File: src/rtl/fetch_unit_pkg.sv
// Shared types and constants for the instruction fetch unit.
package fetch_unit_pkg;

    typedef enum logic [1:0] {
        ST_REQ   = 2'd0,
        ST_WAIT  = 2'd1,
        ST_DRAIN = 2'd2,
        ST_HOLD  = 2'd3
    } fetch_state_t;

    localparam logic [31:0] NOP              = 32'h0000_0000;
    localparam logic [31:0] DEFAULT_RESET_PC = 32'h0000_0000;

    // Instructions are word aligned; the low two address bits are dropped.
    function automatic logic [31:0] align_word(input logic [31:0] addr);
        return {addr[31:2], 2'b00};
    endfunction

endpackage

File: src/rtl/fetch_unit_pc_reg.sv
// Program counter with next-PC select: reset > redirect load > sequential increment.
module pc_reg
    import fetch_unit_pkg::*;
#(
    parameter logic [31:0] RESET_PC = DEFAULT_RESET_PC
) (
    input  logic        clock,
    input  logic        reset,
    input  logic        load,
    input  logic [31:0] target,
    input  logic        inc,
    output logic [31:0] pc
);

    // PC update; a redirect target is always word aligned before loading.
    always_ff @(posedge clock) begin
        if (reset) begin
            pc <= RESET_PC;
        end else if (load) begin
            pc <= align_word(target);
        end else if (inc) begin
            pc <= pc + 32'd4;
        end
    end

endmodule

File: src/rtl/fetch_unit.sv
// Instruction fetch unit: issues one request at a time, presents the fetched
// instruction to IF/ID and handles branch/jump redirects and stalls.
//
// state | meaning
// ------+-----------------------------------------------------------
// REQ   | request presented at PC, waiting for imem_ready
// WAIT  | request accepted, waiting for the read data
// DRAIN | request accepted but squashed; next rvalid is thrown away
// HOLD  | instruction presented to IF/ID, held while stall is high
module fetch_unit
    import fetch_unit_pkg::*;
#(
    parameter logic [31:0] RESET_PC = DEFAULT_RESET_PC
) (
    input  logic        clock,
    input  logic        reset,
    input  logic        stall,
    input  logic        branch_taken,
    input  logic [31:0] branch_target,
    input  logic        jump,
    input  logic [31:0] jump_target,
    output logic        imem_req,
    output logic [31:0] imem_addr,
    input  logic        imem_ready,
    input  logic        imem_rvalid,
    input  logic [31:0] imem_rdata,
    output logic [31:0] inst,
    output logic [31:0] PCplus4,
    output logic        inst_valid
);

    fetch_state_t state;
    fetch_state_t state_nxt;
    logic         redirect;
    logic [31:0]  redirect_target;
    logic         capture;
    logic         release_hold;
    logic [31:0]  pc;

    assign redirect        = branch_taken | jump;
    assign redirect_target = branch_taken ? branch_target : jump_target;
    assign imem_addr       = pc;

    pc_reg #(
        .RESET_PC(RESET_PC)
    ) u_pc_reg (
        .clock  (clock),
        .reset  (reset),
        .load   (redirect),
        .target (redirect_target),
        .inc    (capture),
        .pc     (pc)
    );

    // State register.
    always_ff @(posedge clock) begin
        if (reset) begin
            state <= ST_REQ;
        end else begin
            state <= state_nxt;
        end
    end

    // Next-state logic. A redirect arriving together with the drained
    // response in DRAIN finishes the drain, otherwise nothing would ever
    // release the FSM from DRAIN.
    always_comb begin
        state_nxt = state;
        case (state)
            ST_REQ: begin
                if (imem_ready) begin
                    state_nxt = redirect ? ST_DRAIN : ST_WAIT;
                end
            end
            ST_WAIT: begin
                if (imem_rvalid) begin
                    state_nxt = redirect ? ST_REQ : ST_HOLD;
                end else if (redirect) begin
                    state_nxt = ST_DRAIN;
                end
            end
            ST_DRAIN: begin
                if (imem_rvalid) begin
                    state_nxt = ST_REQ;
                end
            end
            ST_HOLD: begin
                if (redirect || !stall) begin
                    state_nxt = ST_REQ;
                end
            end
            default: state_nxt = ST_REQ;
        endcase
    end

    // Output decode: request strobe plus capture/release strobes for IF/ID.
    always_comb begin
        imem_req     = (state == ST_REQ) && !reset;
        capture      = (state == ST_WAIT) && imem_rvalid && !redirect;
        release_hold = (state == ST_HOLD) && !stall;
    end

    // IF/ID register; imem_rdata only reaches outputs through these flops.
    always_ff @(posedge clock) begin
        if (reset) begin
            inst       <= NOP;
            PCplus4    <= 32'd0;
            inst_valid <= 1'b0;
        end else if (redirect) begin
            inst       <= NOP;
            inst_valid <= 1'b0;
        end else if (capture) begin
            inst       <= imem_rdata;
            PCplus4    <= pc + 32'd4;
            inst_valid <= 1'b1;
        end else if (release_hold) begin
            inst       <= NOP;
            inst_valid <= 1'b0;
        end
    end

endmodule

File: config.mk
export PLATFORM = ihp-sg13g2
export DESIGN_NAME = fetch_unit
export DESIGN_NICKNAME = d
export VERILOG_FILES = /design/src/rtl/fetch_unit_pkg.sv /design/src/rtl/fetch_unit_pc_reg.sv /design/src/rtl/fetch_unit.sv
export SDC_FILE = /design/constraint.sdc
export NUM_CORES = 1
export LEC_CHECK = 0
export BUFFER_PORTS_ARGS = -buffer_cell sg13g2_buf_4
export CORE_MARGIN = 17
export CORE_UTILIZATION = 52
export CTS_BUF_LIST = sg13g2_buf_16
export DETAILED_ROUTE_END_ITERATION = 8
export PLACE_DENSITY = 0.88
export SLEW_MARGIN = 15
export SYNTH_ARGS = -nofsm -noshare
export SYNTH_HDL_FRONTEND = slang
export SYNTH_SLANG_ARGS = --single-unit
File: constraint.sdc
create_clock -name clock -period 1.7 [get_ports clock]
set_input_delay 0.255 -clock clock [delete_from_list [all_inputs] [get_ports clock]]
set_output_delay 0.255 -clock clock [all_outputs]
set_load 0.01 [all_outputs]
==> results.md, run 1 <==
- The predominant post-synthesis flop cell is sg13g2_dfrbpq_1.
- The number of cell rows is 35.
- The number of vias in the routed layout is 5,482.
- Dividing total power by cell area gives a power density of 410 mW/mm^2.
- Setup repair after global routing left no endpoint under its margin.
- The via count of the first global-routing pass is 5,501.
- The post-CTS resize count is 0.
- The number of antenna violations at the first check in global routing is 0.
- Subtracting the final worst setup slack from the clock period gives 1.56 ns.
- The final layout net count is 1,034.
- Synthesis handed over a netlist of 602 instances.
- In this run the remaining antenna-violating nets after routing total 0.
- STA classifies the critical path endpoint as a flip-flop.
- The count of cell types in the netlist is 32.
- The cell family contributing the most delay on the critical path is simple AND/OR/NAND/NOR gates.
- Counting every sink on the clock net gives 95.
- The max-cap check violation count is 0.
- In this run the clock root is driven by a sg13g2_buf_16.
- The floorplan die area is 0.0287 mm^2.
- The pin slew with the least headroom to its limit is 0.317 ns.
- The core utilization of the finished layout is 77.8%.
- The signal on the critical path passes through nand3_1 -> nor4_2 -> buf_1 -> nand4_1 -> xor2_1 -> o21ai_1.
- The tightest min-delay check is of the in2reg type.
- The checks that failed: fanout limit.
- The level count of the clock H-tree is 4.
- The post-route cell area is 0.0139 mm^2.
- The post-synthesis to final-layout area growth is 45.5%.
- The total overflow left after global routing is 0.
- From bottom edge to top edge, the die measures 169 um.
- The synthesized area is 0.00954 mm^2.
- The source-to-sink clock delay at the later pin of the worst-skew pair is 0.21 ns.
- The number of well taps is 0.
- The number of pins exceeding their max-slew limit in the final report is 0.
- In this run, the number of DRC markers left after iteration 0 of detailed routing was 404.
- The slowest cell on the critical path is sg13g2_nor4_2.
- The cell leakage power is 362 nW.
- Data on the critical path is required at its endpoint by 1.77 ns.
- The number of setup violations in the final report is 0.
- The final count of hold timing violations was 0.
- Adding up every negative setup slack in the final design gives 0 ns.
- The detailed-placement wirelength estimate is 20.6 mm.
- The number of inserted diodes is 0.
- The portion of synthesized cell area occupied by the leading cell type is 48.8%.
- Routability-driven placement finished with a final weighted congestion of 0.548.
- The die width is 169 um.
- During I/O placement, the number of pins put on the boundary was 201.
- The worst setup path is of the reg2reg kind.
- The peak supply drop is 12.5 mV.
- The maximum frequency from static timing analysis is 640 MHz.
- The setup clock skew after layout is 0.00593 ns.
- Of all nets on the critical path, the largest fanout is 7.
- The first global-routing pass estimated 37.8 mm of wire.
- The flow ran to the end, but the final reports show violations.
- In this run the cell area measured after placement is 0.0131 mm^2.
- The number of buffers added on ports is 192.
- The largest net degree at the start of global routing is 17.
- The arrival time at the worst endpoint is 1.63 ns.
- Sorting the synthesized cells by how often they occur yields 95 x sg13g2_dfrbpq_1, 62 x sg13g2_nor2_1, 61 x sg13g2_a22oi_1.
- After layout, the worst path uses 91.9% of the clock period.
- The initial utilization of the core area, before any placement, comes to 53.5%.
- The detailed-route wire length is 25.1 mm.
- Summing the sequential cell areas from Yosys gives 48.8% of the chip area.
- TritonCTS built the clock tree.
- The leading area contributor after synthesis is sg13g2_dfrbpq_1.
- For this run, the number of Yosys warnings is 1.
- The most numerous cell in the Yosys netlist is sg13g2_dfrbpq_1.
- The number of buffer and inverter instances along the worst setup path is 1.
- The number of search-and-repair iterations in the first detailed-routing pass is 5.
- Headroom to the max-slew limit came out at 87.3%.
- The remaining routing DRC violations is 0.
- Dividing the detail-routed via count by the number of cells gives 5.89.
- The share of final-layout standard cells stronger than drive strength 1 is 23.5%.
- The flip-flop count of the largest register, all copies and words added is 32.
- STA classifies the critical path startpoint as a flip-flop.
- The core region is 0.0178 mm^2.
- The flop and latch count out of synthesis is 95.
- The register clock-pin slew on the reported worst setup and hold paths is 0.03 ns.
- The worst-case clock buffer depth is 2.
- The longest individual stage delay on the worst path is 0.32 ns.
- In the global route stage, overall resource usage came out at 11.7%.
- The average cell area after synthesis is 15.8 um^2.
- After detailed routing, the average wire length per cell comes to 27.0 um.
- The number of buffers inserted during clock tree synthesis is 17.
- The max-fanout violation count is 1.
- Ranked by total cell area, the synthesized netlist is headed by sg13g2_dfrbpq_1 49%, sg13g2_a22oi_1 6.9%, sg13g2_o21ai_1 5.1%, sg13g2_nor2_1 4.7%, sg13g2_buf_1 3.8%.
==> placed cells by master (no fill, tap or decap), drive strengths merged, types with 23 or more instances in the layout <==
| master | count |
|---|---|
| a21oi | 39 |
| a22oi | 61 |
| buf | 296 |
| tiehi | 95 |
| dfrbpq | 95 |
| nand2 | 34 |
| o21ai | 54 |
| xnor2 | 23 |
| nor2 | 62 |
| nor3 | 27 |
==> area by class of cell <==
class                      count  area (um^2)
fill                         744         3960
clock inverter                 1         5.44
sequential                    95         4650
timing repair buffer         279         3460
inverter                      20          109
tie                           99          719
clock buffer                  17          771
multi-input combinational    419         4160
==> metal layers <==
layer	vias up	wire length, um	GRT usage [%]
Metal1	2753	-	-
Metal2	2485	13300	31.0
Metal3	236	10400	17.1
Metal4	8	1380	0.254
Metal5	-	51	0
==> where the power goes <==
group / internal [mW] / total (mW) / switching [mW]
clock: 1.44 / 2.11 / 0.667
sequential: 3.09 / 3.13 / 0.0399
combinational: 0.234 / 0.454 / 0.220
total: 4.77 / 5.69 / 0.927
==> cells by family (layout without fill, tap and decap cells) <==
family	Yosys count	in the layout	share of synthesized area, %
and+or+nand+nor	216	216	20.3
AOI/OAI and AO/OA	163	163	17.1
DFF	95	95	48.8
buffers and inverters	86	317	7.44
xor gates and xnor gates	39	39	5.94
other	2	99	0.152
muxes	1	1	0.190
==> final timing paths <==
| kind | from | end | slack, ns | cells past startpoint |
|---|---|---|---|---|
| max | u_pc_reg.pc[6] | u_pc_reg.pc[30] | 0.14 | 6 |
| min | branch_target[2] | u_pc_reg.pc[2] | 0.22 | 3 |
| max reg2reg | u_pc_reg.pc[6] | u_pc_reg.pc[30] | 0.14 | 6 |
| min reg2reg | inst[29] | inst[29] | 0.31 | 2 |
==> per-stage QoR <==
step / worst slack (ns) / power, mW / hold slack [ns] / cells
after floorplan: 0.335 / 3.35 / 0.293 / 699
after global placement: 0.223 / 3.58 / 0.289 / 911
after detailed placement: 0.164 / 3.59 / 0.298 / 911
after CTS: 0.0852 / 5.71 / 0.209 / 929
after global routing: 0.0134 / 5.84 / 0.205 / 930
final: 0.137 / 5.69 / 0.221 / 930
==> repair_timing <==
item / in CTS / in global routing
endpoints found under the setup margin: 0 / 8
hold endpoints to repair: 0 / 0
setup buffers: 0 / 1
hold buffers: 0 / 0
==> worst min-delay path, delay by kind of cell <==
kind	cells	cell delay [ns]
simple gates	1	0.03
compound gates	1	0.05
buf+inv	1	0.06
Note: power is estimated with default switching activity, not from simulation.
==> run 2, diff against run 1 <==
--- a/config.mk
+++ b/config.mk
@@ -10,7 +10,7 @@
 export CORE_UTILIZATION = 52
 export CTS_BUF_LIST = sg13g2_buf_16
 export DETAILED_ROUTE_END_ITERATION = 8
-export PLACE_DENSITY = 0.88
+export PLACE_DENSITY = 0.83
 export SLEW_MARGIN = 15
 export SYNTH_ARGS = -nofsm -noshare
 export SYNTH_HDL_FRONTEND = slang
==> run 2 against run 1 <==
Effect of this change:
- the run still ends with fanout limit unresolved
- clock power barely moved
- cell count is 0.75% lower
- utilization shrank 0.36 points
- critical path depth fell by 1
- worst setup slack worse by 0.039 ns
- die area unchanged
- wire length is 1.4% lower
- maximum frequency fell by 2.4%
- largest cell class unchanged
- largest power group unchanged
- via count down 2.4%
- flip-flop and latch count is the same
- highest routed layer unchanged
==> results.md, run 2 (synthesized netlist as in run 1, its figures left out) <==
- The remaining routing DRC violations is 0 (unchanged).
- The max-cap check violation count is 0 (unchanged).
- The detailed-route wire length per cell is 26.8 um (was 27.0 um).
- The setup clock skew after layout is 0.0121 ns (was 0.00593 ns).
- The path type of the worst setup path is reg2reg (unchanged).
- The peak supply drop is 5.11 mV (was 12.5 mV).
- The pin slew with the least headroom to its limit is 0.344 ns (was 0.317 ns).
- The total congestion overflow after global routing is 0 (unchanged).
- The power per cell area is 413 mW/mm^2 (was 410 mW/mm^2).
- The number of well taps is 0 (unchanged).
- The detailed-placement wirelength estimate is 20.1 mm (was 20.6 mm).
- The period utilization was 94.2% (was 91.9%).
- The capture point of the critical path is u_pc_reg.pc[26] (was u_pc_reg.pc[30]).
- The count of routing violations after the opening detailed-route iteration is 360 (was 404).
- The die extent in y is 169 um (unchanged).
- The longest individual stage delay on the worst path is 0.40 ns (was 0.32 ns).
- The wire length on Metal3 was 9.88 mm (was 10.4 mm).
- RSZ-0062 raised after global routing: false (unchanged).
- The worst endpoint required time is 1.76 ns (was 1.77 ns).
- The wire length of the first global-routing pass came to 37.6 mm (was 37.8 mm).
- The kind of cell adding the most delay to the critical path is simple AND/OR/NAND/NOR gates (unchanged).
- The final layout net count is 1,027 (was 1,034).
- The total chip power came to 5.70 mW (was 5.69 mW).
- The clock tree from TritonCTS is done (unchanged).
- The via count of the first global-routing pass is 5,448 (was 5,501).
- The final count of hold timing violations is 0 (unchanged).
- The core area is 0.0178 mm^2 (unchanged).
- The number of search-and-repair iterations in the first detailed-routing pass was 5 (unchanged).
- The slowest cell on the critical path was sg13g2_or4_1 (was sg13g2_nor4_2).
- The worst reg2reg path endpoint is u_pc_reg.pc[26] (was u_pc_reg.pc[30]).
- The number of buffer and inverter instances along the worst setup path is 0 (was 1).
- The max-fanout violation count is 1 (unchanged).
- The flip-flop count of the largest register, all copies and words added is 32 (unchanged).
- The largest driver fanout on the critical path came to 8 (was 7).
- The largest net degree at the start of global routing is 17 (unchanged).
- The number of vias in the routed layout is 5,348 (was 5,482).
- The cell leakage power is 366 nW (was 362 nW).
- Violated checks: fanout limit (unchanged).
- The maximum frequency from static timing analysis came to 624 MHz (was 640 MHz).
- The post-CTS resize count came to 0 (unchanged).
- The most heavily used metal layer in global routing is Metal2 (unchanged).
- The worst-case clock buffer depth was 2 (unchanged).
- The I/O pin count is 201 (unchanged).
- The launch point of the worst reg-to-reg path is u_pc_reg.pc[12] (was u_pc_reg.pc[6]).
- The count of placed standard cells in the final layout, fillers left out came to 923 (was 930).
- The number of pins exceeding their max-slew limit in the final report is 0 (unchanged).
- The level count of the clock H-tree is 4 (unchanged).
- The final weighted congestion in routability-driven placement came to 0.562 (was 0.548).
- The leading cell type in the layout, fill and taps excluded is sg13g2_buf_4 (unchanged).
- The Metal2 wire length is 13.7 mm (was 13.3 mm).
- The detailed-route wire length is 24.7 mm (was 25.1 mm).
- The effective utilization at floorplan is 53.5% (unchanged).
- The arrival time at the worst endpoint was 1.66 ns (was 1.63 ns).
- The post-synthesis to final-layout area growth is 44.9% (was 45.5%).
- The type of the worst min-delay path is in2reg (unchanged).
- The number of buffers inserted by hold repair at cts came to 0 (unchanged).
- The global-route total usage across every layer is 11.5% (was 11.7%).
- The number of buffers inserted during clock tree synthesis is 17 (unchanged).
- The register clock-pin slew on the reported worst setup and hold paths was 0.03 ns (about the same).
- The setup fix buffers added after clock tree synthesis is 0 (unchanged).
- Commonest cells after routing, fill and taps aside: 195 x sg13g2_buf_4, 95 x sg13g2_dfrbpq_1, 95 x sg13g2_tiehi (unchanged).
- The clock period minus final worst setup slack was 1.60 ns (was 1.56 ns).
- The antenna violation net count after detailed routing came to 0 (unchanged).
- The root buffer selected by CTS is sg13g2_buf_16 (unchanged).
- The number of cell rows is 35 (unchanged).
- The number of antenna violations at the first check in global routing is 0 (unchanged).
- The worst-case headroom to the max-slew limit is 86.3% (was 87.3%).
- The kind of end point of the critical path is a flip-flop (unchanged).
- The number of setup violations in the final report came to 0 (unchanged).
- The die width is 169 um (unchanged).
- The Metal2 track utilization from global routing is 30.8% (was 31.0%).
- The routed wire length on Metal4 was 1.08 mm (was 1.38 mm).
- The floorplan die area came to 0.0287 mm^2 (unchanged).
- The number of sinks handled by clock tree synthesis is 95 (unchanged).
- The worst-case reg-to-reg path depth is 5 (was 6).
- The critical path startpoint category is a flip-flop (unchanged).
- The share of final-layout standard cells stronger than drive strength 1 was 23.8% (was 23.5%).
- Worst path cell trace: nand4_1 -> or4_1 -> nor3_1 -> o21ai_1 -> a221oi_1 (was nand3_1 -> nor4_2 -> buf_1 -> nand4_1 -> xor2_1 -> o21ai_1).
- The accumulated negative setup slack is 0 ns (unchanged).
- The detailed-route vias per instance is 5.79 (was 5.89).
- The Metal3 track demand over resource in global routing is 16.6% (was 17.1%).
- The global routing Metal4 resource utilization was 0.508% (was 0.254%).
- The post-placement cell count is 905 (was 911).
- The setup slack of the most critical reg-to-reg path is 0.1 ns (was 0.14 ns).
- The cell count along the critical path was 5 (was 6).
- Result of the run: complete, but fails checks (unchanged).
- The source-to-sink clock delay at the later pin of the worst-skew pair is 0.22 ns (was 0.21 ns).
- The number of inserted diodes is 0 (unchanged).
- The launch point of the worst path was u_pc_reg.pc[12] (was u_pc_reg.pc[6]).
- The number of buffers added on ports was 192 (unchanged).
run 2: cell types whose count changed in the layout (fill, tap and decap cells not counted):
cell          before  now
sg13g2_buf_2       3    5
sg13g2_buf_1      80   72
sg13g2_buf_8       1    0
run 2: how the worst min path moves through the flow:
stage,from,end,slack (ns),depth (start not counted)
finish,reset,state[1],0.21,2
global route,imem_rdata[29],inst[29],0.18,3
CTS,reset,state[1],0.20,2
detailed placement,inst[4],inst[4],0.30,2
global placement,inst[6],inst[6],0.29,2
floorplan,PCplus4[30],PCplus4[30],0.29,2
run 2: metal layers:
| metal | up-vias | part of all wire, % |
|---|---|---|
| Metal5 | - | 0.077 |
| Metal2 | 2433 | 56 |
| Metal3 | 178 | 40 |
| Metal4 | 2 | 4.4 |
| Metal1 | 2735 | - |
run 2: through the flow:
step	util, %	setup WS, ns	hold WS [ns]	instance area [um^2]
after floorplan	-	0.335	0.293	10200
after global placement	73.1	0.199	0.294	13000
after detailed placement	73.1	0.152	0.301	13000
after CTS	77.4	0.130	0.197	13800
after global routing	77.4	0.00954	0.178	13800
final	77.4	0.0985	0.206	13800
run 2: report_power, final:
part	internal [mW]	switching [mW]
sequential	3.09	0.0387
clock	1.44	0.678
combinational	0.235	0.218
total	4.77	0.934
run 2: worst reg2reg max path: cells and delay by family (launching register included):
family          cells  stage delay [ns]
simple gates        3             0.97
compound gates      2             0.27
flops               1             0.22
run 2: cell type report:
class | count | area [um^2]
Tie cell | 99 | 719
Fill cell | 744 | 4030
Clock buffer | 17 | 771
Clock inverter | 1 | 5.44
Multi-Input combinational cell | 419 | 4160
Inverter | 20 | 109
Timing Repair Buffer | 272 | 3400
Sequential cell | 95 | 4650
==> run 3, diff against run 2 <==
==> constraint.sdc (replaced) <==
create_clock -name clock -period 1.6 [get_ports clock]
set_input_delay 0.24 -clock clock [delete_from_list [all_inputs] [get_ports clock]]
set_output_delay 0.24 -clock clock [all_outputs]
set_load 0.01 [all_outputs]
==> run 3 against run 2 <==
Effect of this change:
- the flow still finishes with violations (fanout limit)
- global-route usage increased by 0.36 points
- die area unchanged
- count of clock-buffer cells in the layout unchanged
- sequential share of layout area decreased by 0.21 points
- combinational power increased by 8.4%
- non-clock buffer count increased by 7
- hold slack improved by 0.0051 ns
- cell count increased by 0.76%
- utilization increased by 0.48 points
- clock power increased by 7%
- critical endpoint is now u_pc_reg.pc[22]
- highest routed layer unchanged
==> results.md, run 3 (synthesized netlist as in run 1, its figures left out) <==
- Result of the run: complete, but fails checks (unchanged).
- Violated checks: fanout limit (unchanged).
- The number of inserted diodes is 0 (unchanged).
- The I/O pin count is 201 (unchanged).
- The critical path startpoint category is a flip-flop (unchanged).
- The remaining routing DRC violations is 0 (unchanged).
- The final layout net count is 1,034 (was 1,027).
- The number of cell rows was 35 (unchanged).
- The core area is 0.0178 mm^2 (unchanged).
- RSZ-0062 raised after global routing: false (unchanged).
- The detailed-route vias per instance came to 5.92 (was 5.79).
- The number of buffers inserted during clock tree synthesis came to 17 (unchanged).
- The period utilization is 93.7% (was 94.2%).
- The wire length of the first global-routing pass is 38.7 mm (was 37.6 mm).
- The arrival time at the worst endpoint came to 1.58 ns (was 1.66 ns).
- The total congestion overflow after global routing is 0 (unchanged).
- The total chip power is 6.07 mW (was 5.70 mW).
- The final weighted congestion in routability-driven placement is 0.563 (was 0.562).
- The global-route total usage across every layer was 11.9% (was 11.5%).
- The kind of end point of the critical path was a flip-flop (unchanged).
- The source-to-sink clock delay at the later pin of the worst-skew pair came to 0.22 ns (about the same).
- The floorplan die area was 0.0287 mm^2 (unchanged).
- The max-cap check violation count is 0 (unchanged).
- The register clock-pin slew on the reported worst setup and hold paths was 0.03 ns (about the same).
- The die width is 169 um (unchanged).
- The count of routing violations after the opening detailed-route iteration is 340 (was 360).
- The worst endpoint required time came to 1.68 ns (was 1.76 ns).
- The number of buffers inserted by hold repair at cts is 0 (unchanged).
- The post-synthesis to final-layout area growth is 45.7% (was 44.9%).
- The pin slew with the least headroom to its limit is 0.327 ns (was 0.344 ns).
- The setup fix buffers added after clock tree synthesis was 0 (unchanged).
- The detailed-route wire length per cell is 27.3 um (was 26.8 um).
- The post-placement cell count was 912 (was 905).
- The placed instance area is 0.0131 mm^2 (was 0.0130 mm^2).
- The path type of the worst setup path is reg2reg (unchanged).
- The routed wire length on Metal4 is 1.36 mm (was 1.08 mm).
- The flip-flop count of the largest register, all copies and words added is 32 (unchanged).
- The worst slack on hold paths was 0.211 ns (was 0.206 ns).
- The maximum frequency from static timing analysis is 667 MHz (was 624 MHz).
- The number of antenna violations at the first check in global routing was 0 (unchanged).
- The clock tree from TritonCTS was done (unchanged).
- The accumulated negative setup slack is 0 ns (unchanged).
- The number of setup violations in the final report is 0 (unchanged).
- The filler cell count is 760 (was 744).
- The leading cell type in the layout, fill and taps excluded is sg13g2_buf_4 (unchanged).
- The wire length on Metal3 was 10.0 mm (was 9.88 mm).
- The detailed-placement wirelength estimate is 20.7 mm (was 20.1 mm).
- The die extent in y came to 169 um (unchanged).
- The number of vias in the routed layout is 5,501 (was 5,348).
- The antenna violation net count after detailed routing was 0 (unchanged).
- The final count of hold timing violations is 0 (unchanged).
- The type of the worst min-delay path is in2reg (unchanged).
- Commonest cells after routing, fill and taps aside: 195 x sg13g2_buf_4, 95 x sg13g2_dfrbpq_1, 95 x sg13g2_tiehi (unchanged).
- The effective utilization at floorplan was 53.5% (unchanged).
- The share of final-layout standard cells stronger than drive strength 1 was 24.0% (was 23.8%).
- The max-fanout violation count came to 1 (unchanged).
- The largest driver fanout on the critical path came to 8 (unchanged).
- The post-route cell area is 0.0139 mm^2 (was 0.0138 mm^2).
- The number of well taps is 0 (unchanged).
- The Metal2 wire length is 13.9 mm (was 13.7 mm).
- The number of search-and-repair iterations in the first detailed-routing pass is 4 (was 5).
- The peak supply drop was 8.42 mV (was 5.11 mV).
- The cell leakage power is 358 nW (was 366 nW).
- The setup clock skew after layout is 0.00718 ns (was 0.0121 ns).
- The number of buffers added on ports is 192 (unchanged).
- The number of sinks handled by clock tree synthesis is 95 (unchanged).
- The via count of the first global-routing pass is 5,598 (was 5,448).
- The worst-case headroom to the max-slew limit is 87.0% (was 86.3%).
- The largest net degree at the start of global routing came to 17 (unchanged).
- The level count of the clock H-tree was 4 (unchanged).
- The count of placed standard cells in the final layout, fillers left out came to 930 (was 923).
- The number of pins exceeding their max-slew limit in the final report is 0 (unchanged).
- The power per cell area is 436 mW/mm^2 (was 413 mW/mm^2).
- The root buffer selected by CTS is sg13g2_buf_16 (unchanged).
- The worst-case clock buffer depth is 2 (unchanged).
- The clock period minus final worst setup slack came to 1.50 ns (was 1.60 ns).
- The detailed-route wire length is 25.4 mm (was 24.7 mm).
- The post-CTS resize count was 0 (unchanged).
==> run 3: cell types whose count changed in the layout (fill, tap and decap cells not counted), sizes merged <==
cell  previous run  this run
buf            289       296
==> run 3: critical path, cell delays in order, from the launching register on <==
cell             delay [ns]
sg13g2_dfrbpq_1        0.21
sg13g2_nand4_1         0.12
sg13g2_buf_1           0.15
sg13g2_buf_1           0.13
sg13g2_or4_1           0.33
sg13g2_nor4_1          0.17
sg13g2_o21ai_1         0.12
sg13g2_a21oi_1         0.11
==> run 3: per-stage QoR <==
stage                     setup slack, ns  util (%)
final                               0.101      77.9
after global routing             0.000706      77.9
after CTS                           0.122      77.9
after detailed placement            0.136      73.6
after global placement              0.171      73.6
after floorplan                     0.235         -
==> run 3: worst paths after layout <==
check              startpoint         endpoint  slack, ns  cells after the start
max reg2reg   u_pc_reg.pc[12]  u_pc_reg.pc[22]       0.10                      7
min          branch_target[2]   u_pc_reg.pc[2]       0.21                      3
max           u_pc_reg.pc[12]  u_pc_reg.pc[22]       0.10                      7
min reg2reg        inst_valid       inst_valid       0.30                      2
==> run 3: report_power, final <==
group / switching, mW / total [mW] / internal (mW)
Combinational: 0.239 / 0.491 / 0.252
Clock: 0.722 / 2.26 / 1.53
Sequential: 0.0397 / 3.32 / 3.28
==> run 3: cell type report <==
cell class,instances,area (um^2),area share (%)
flip-flops and latches,95,4650,33.5
multi-input cells,419,4160,29.9
repair buffers,279,3480,25.1
clock buffers,17,771,5.55
tie cells,99,719,5.17
inverters,20,109,0.783
clock inverters,1,5.44,0.0392
==> run 3: layer usage <==
metal | part of all wire, % | GRT usage (%)
Metal4 | 5.4 | 0.667
Metal3 | 39 | 16.6
Metal5 | 0.22 | 0
Metal2 | 55 | 32.3
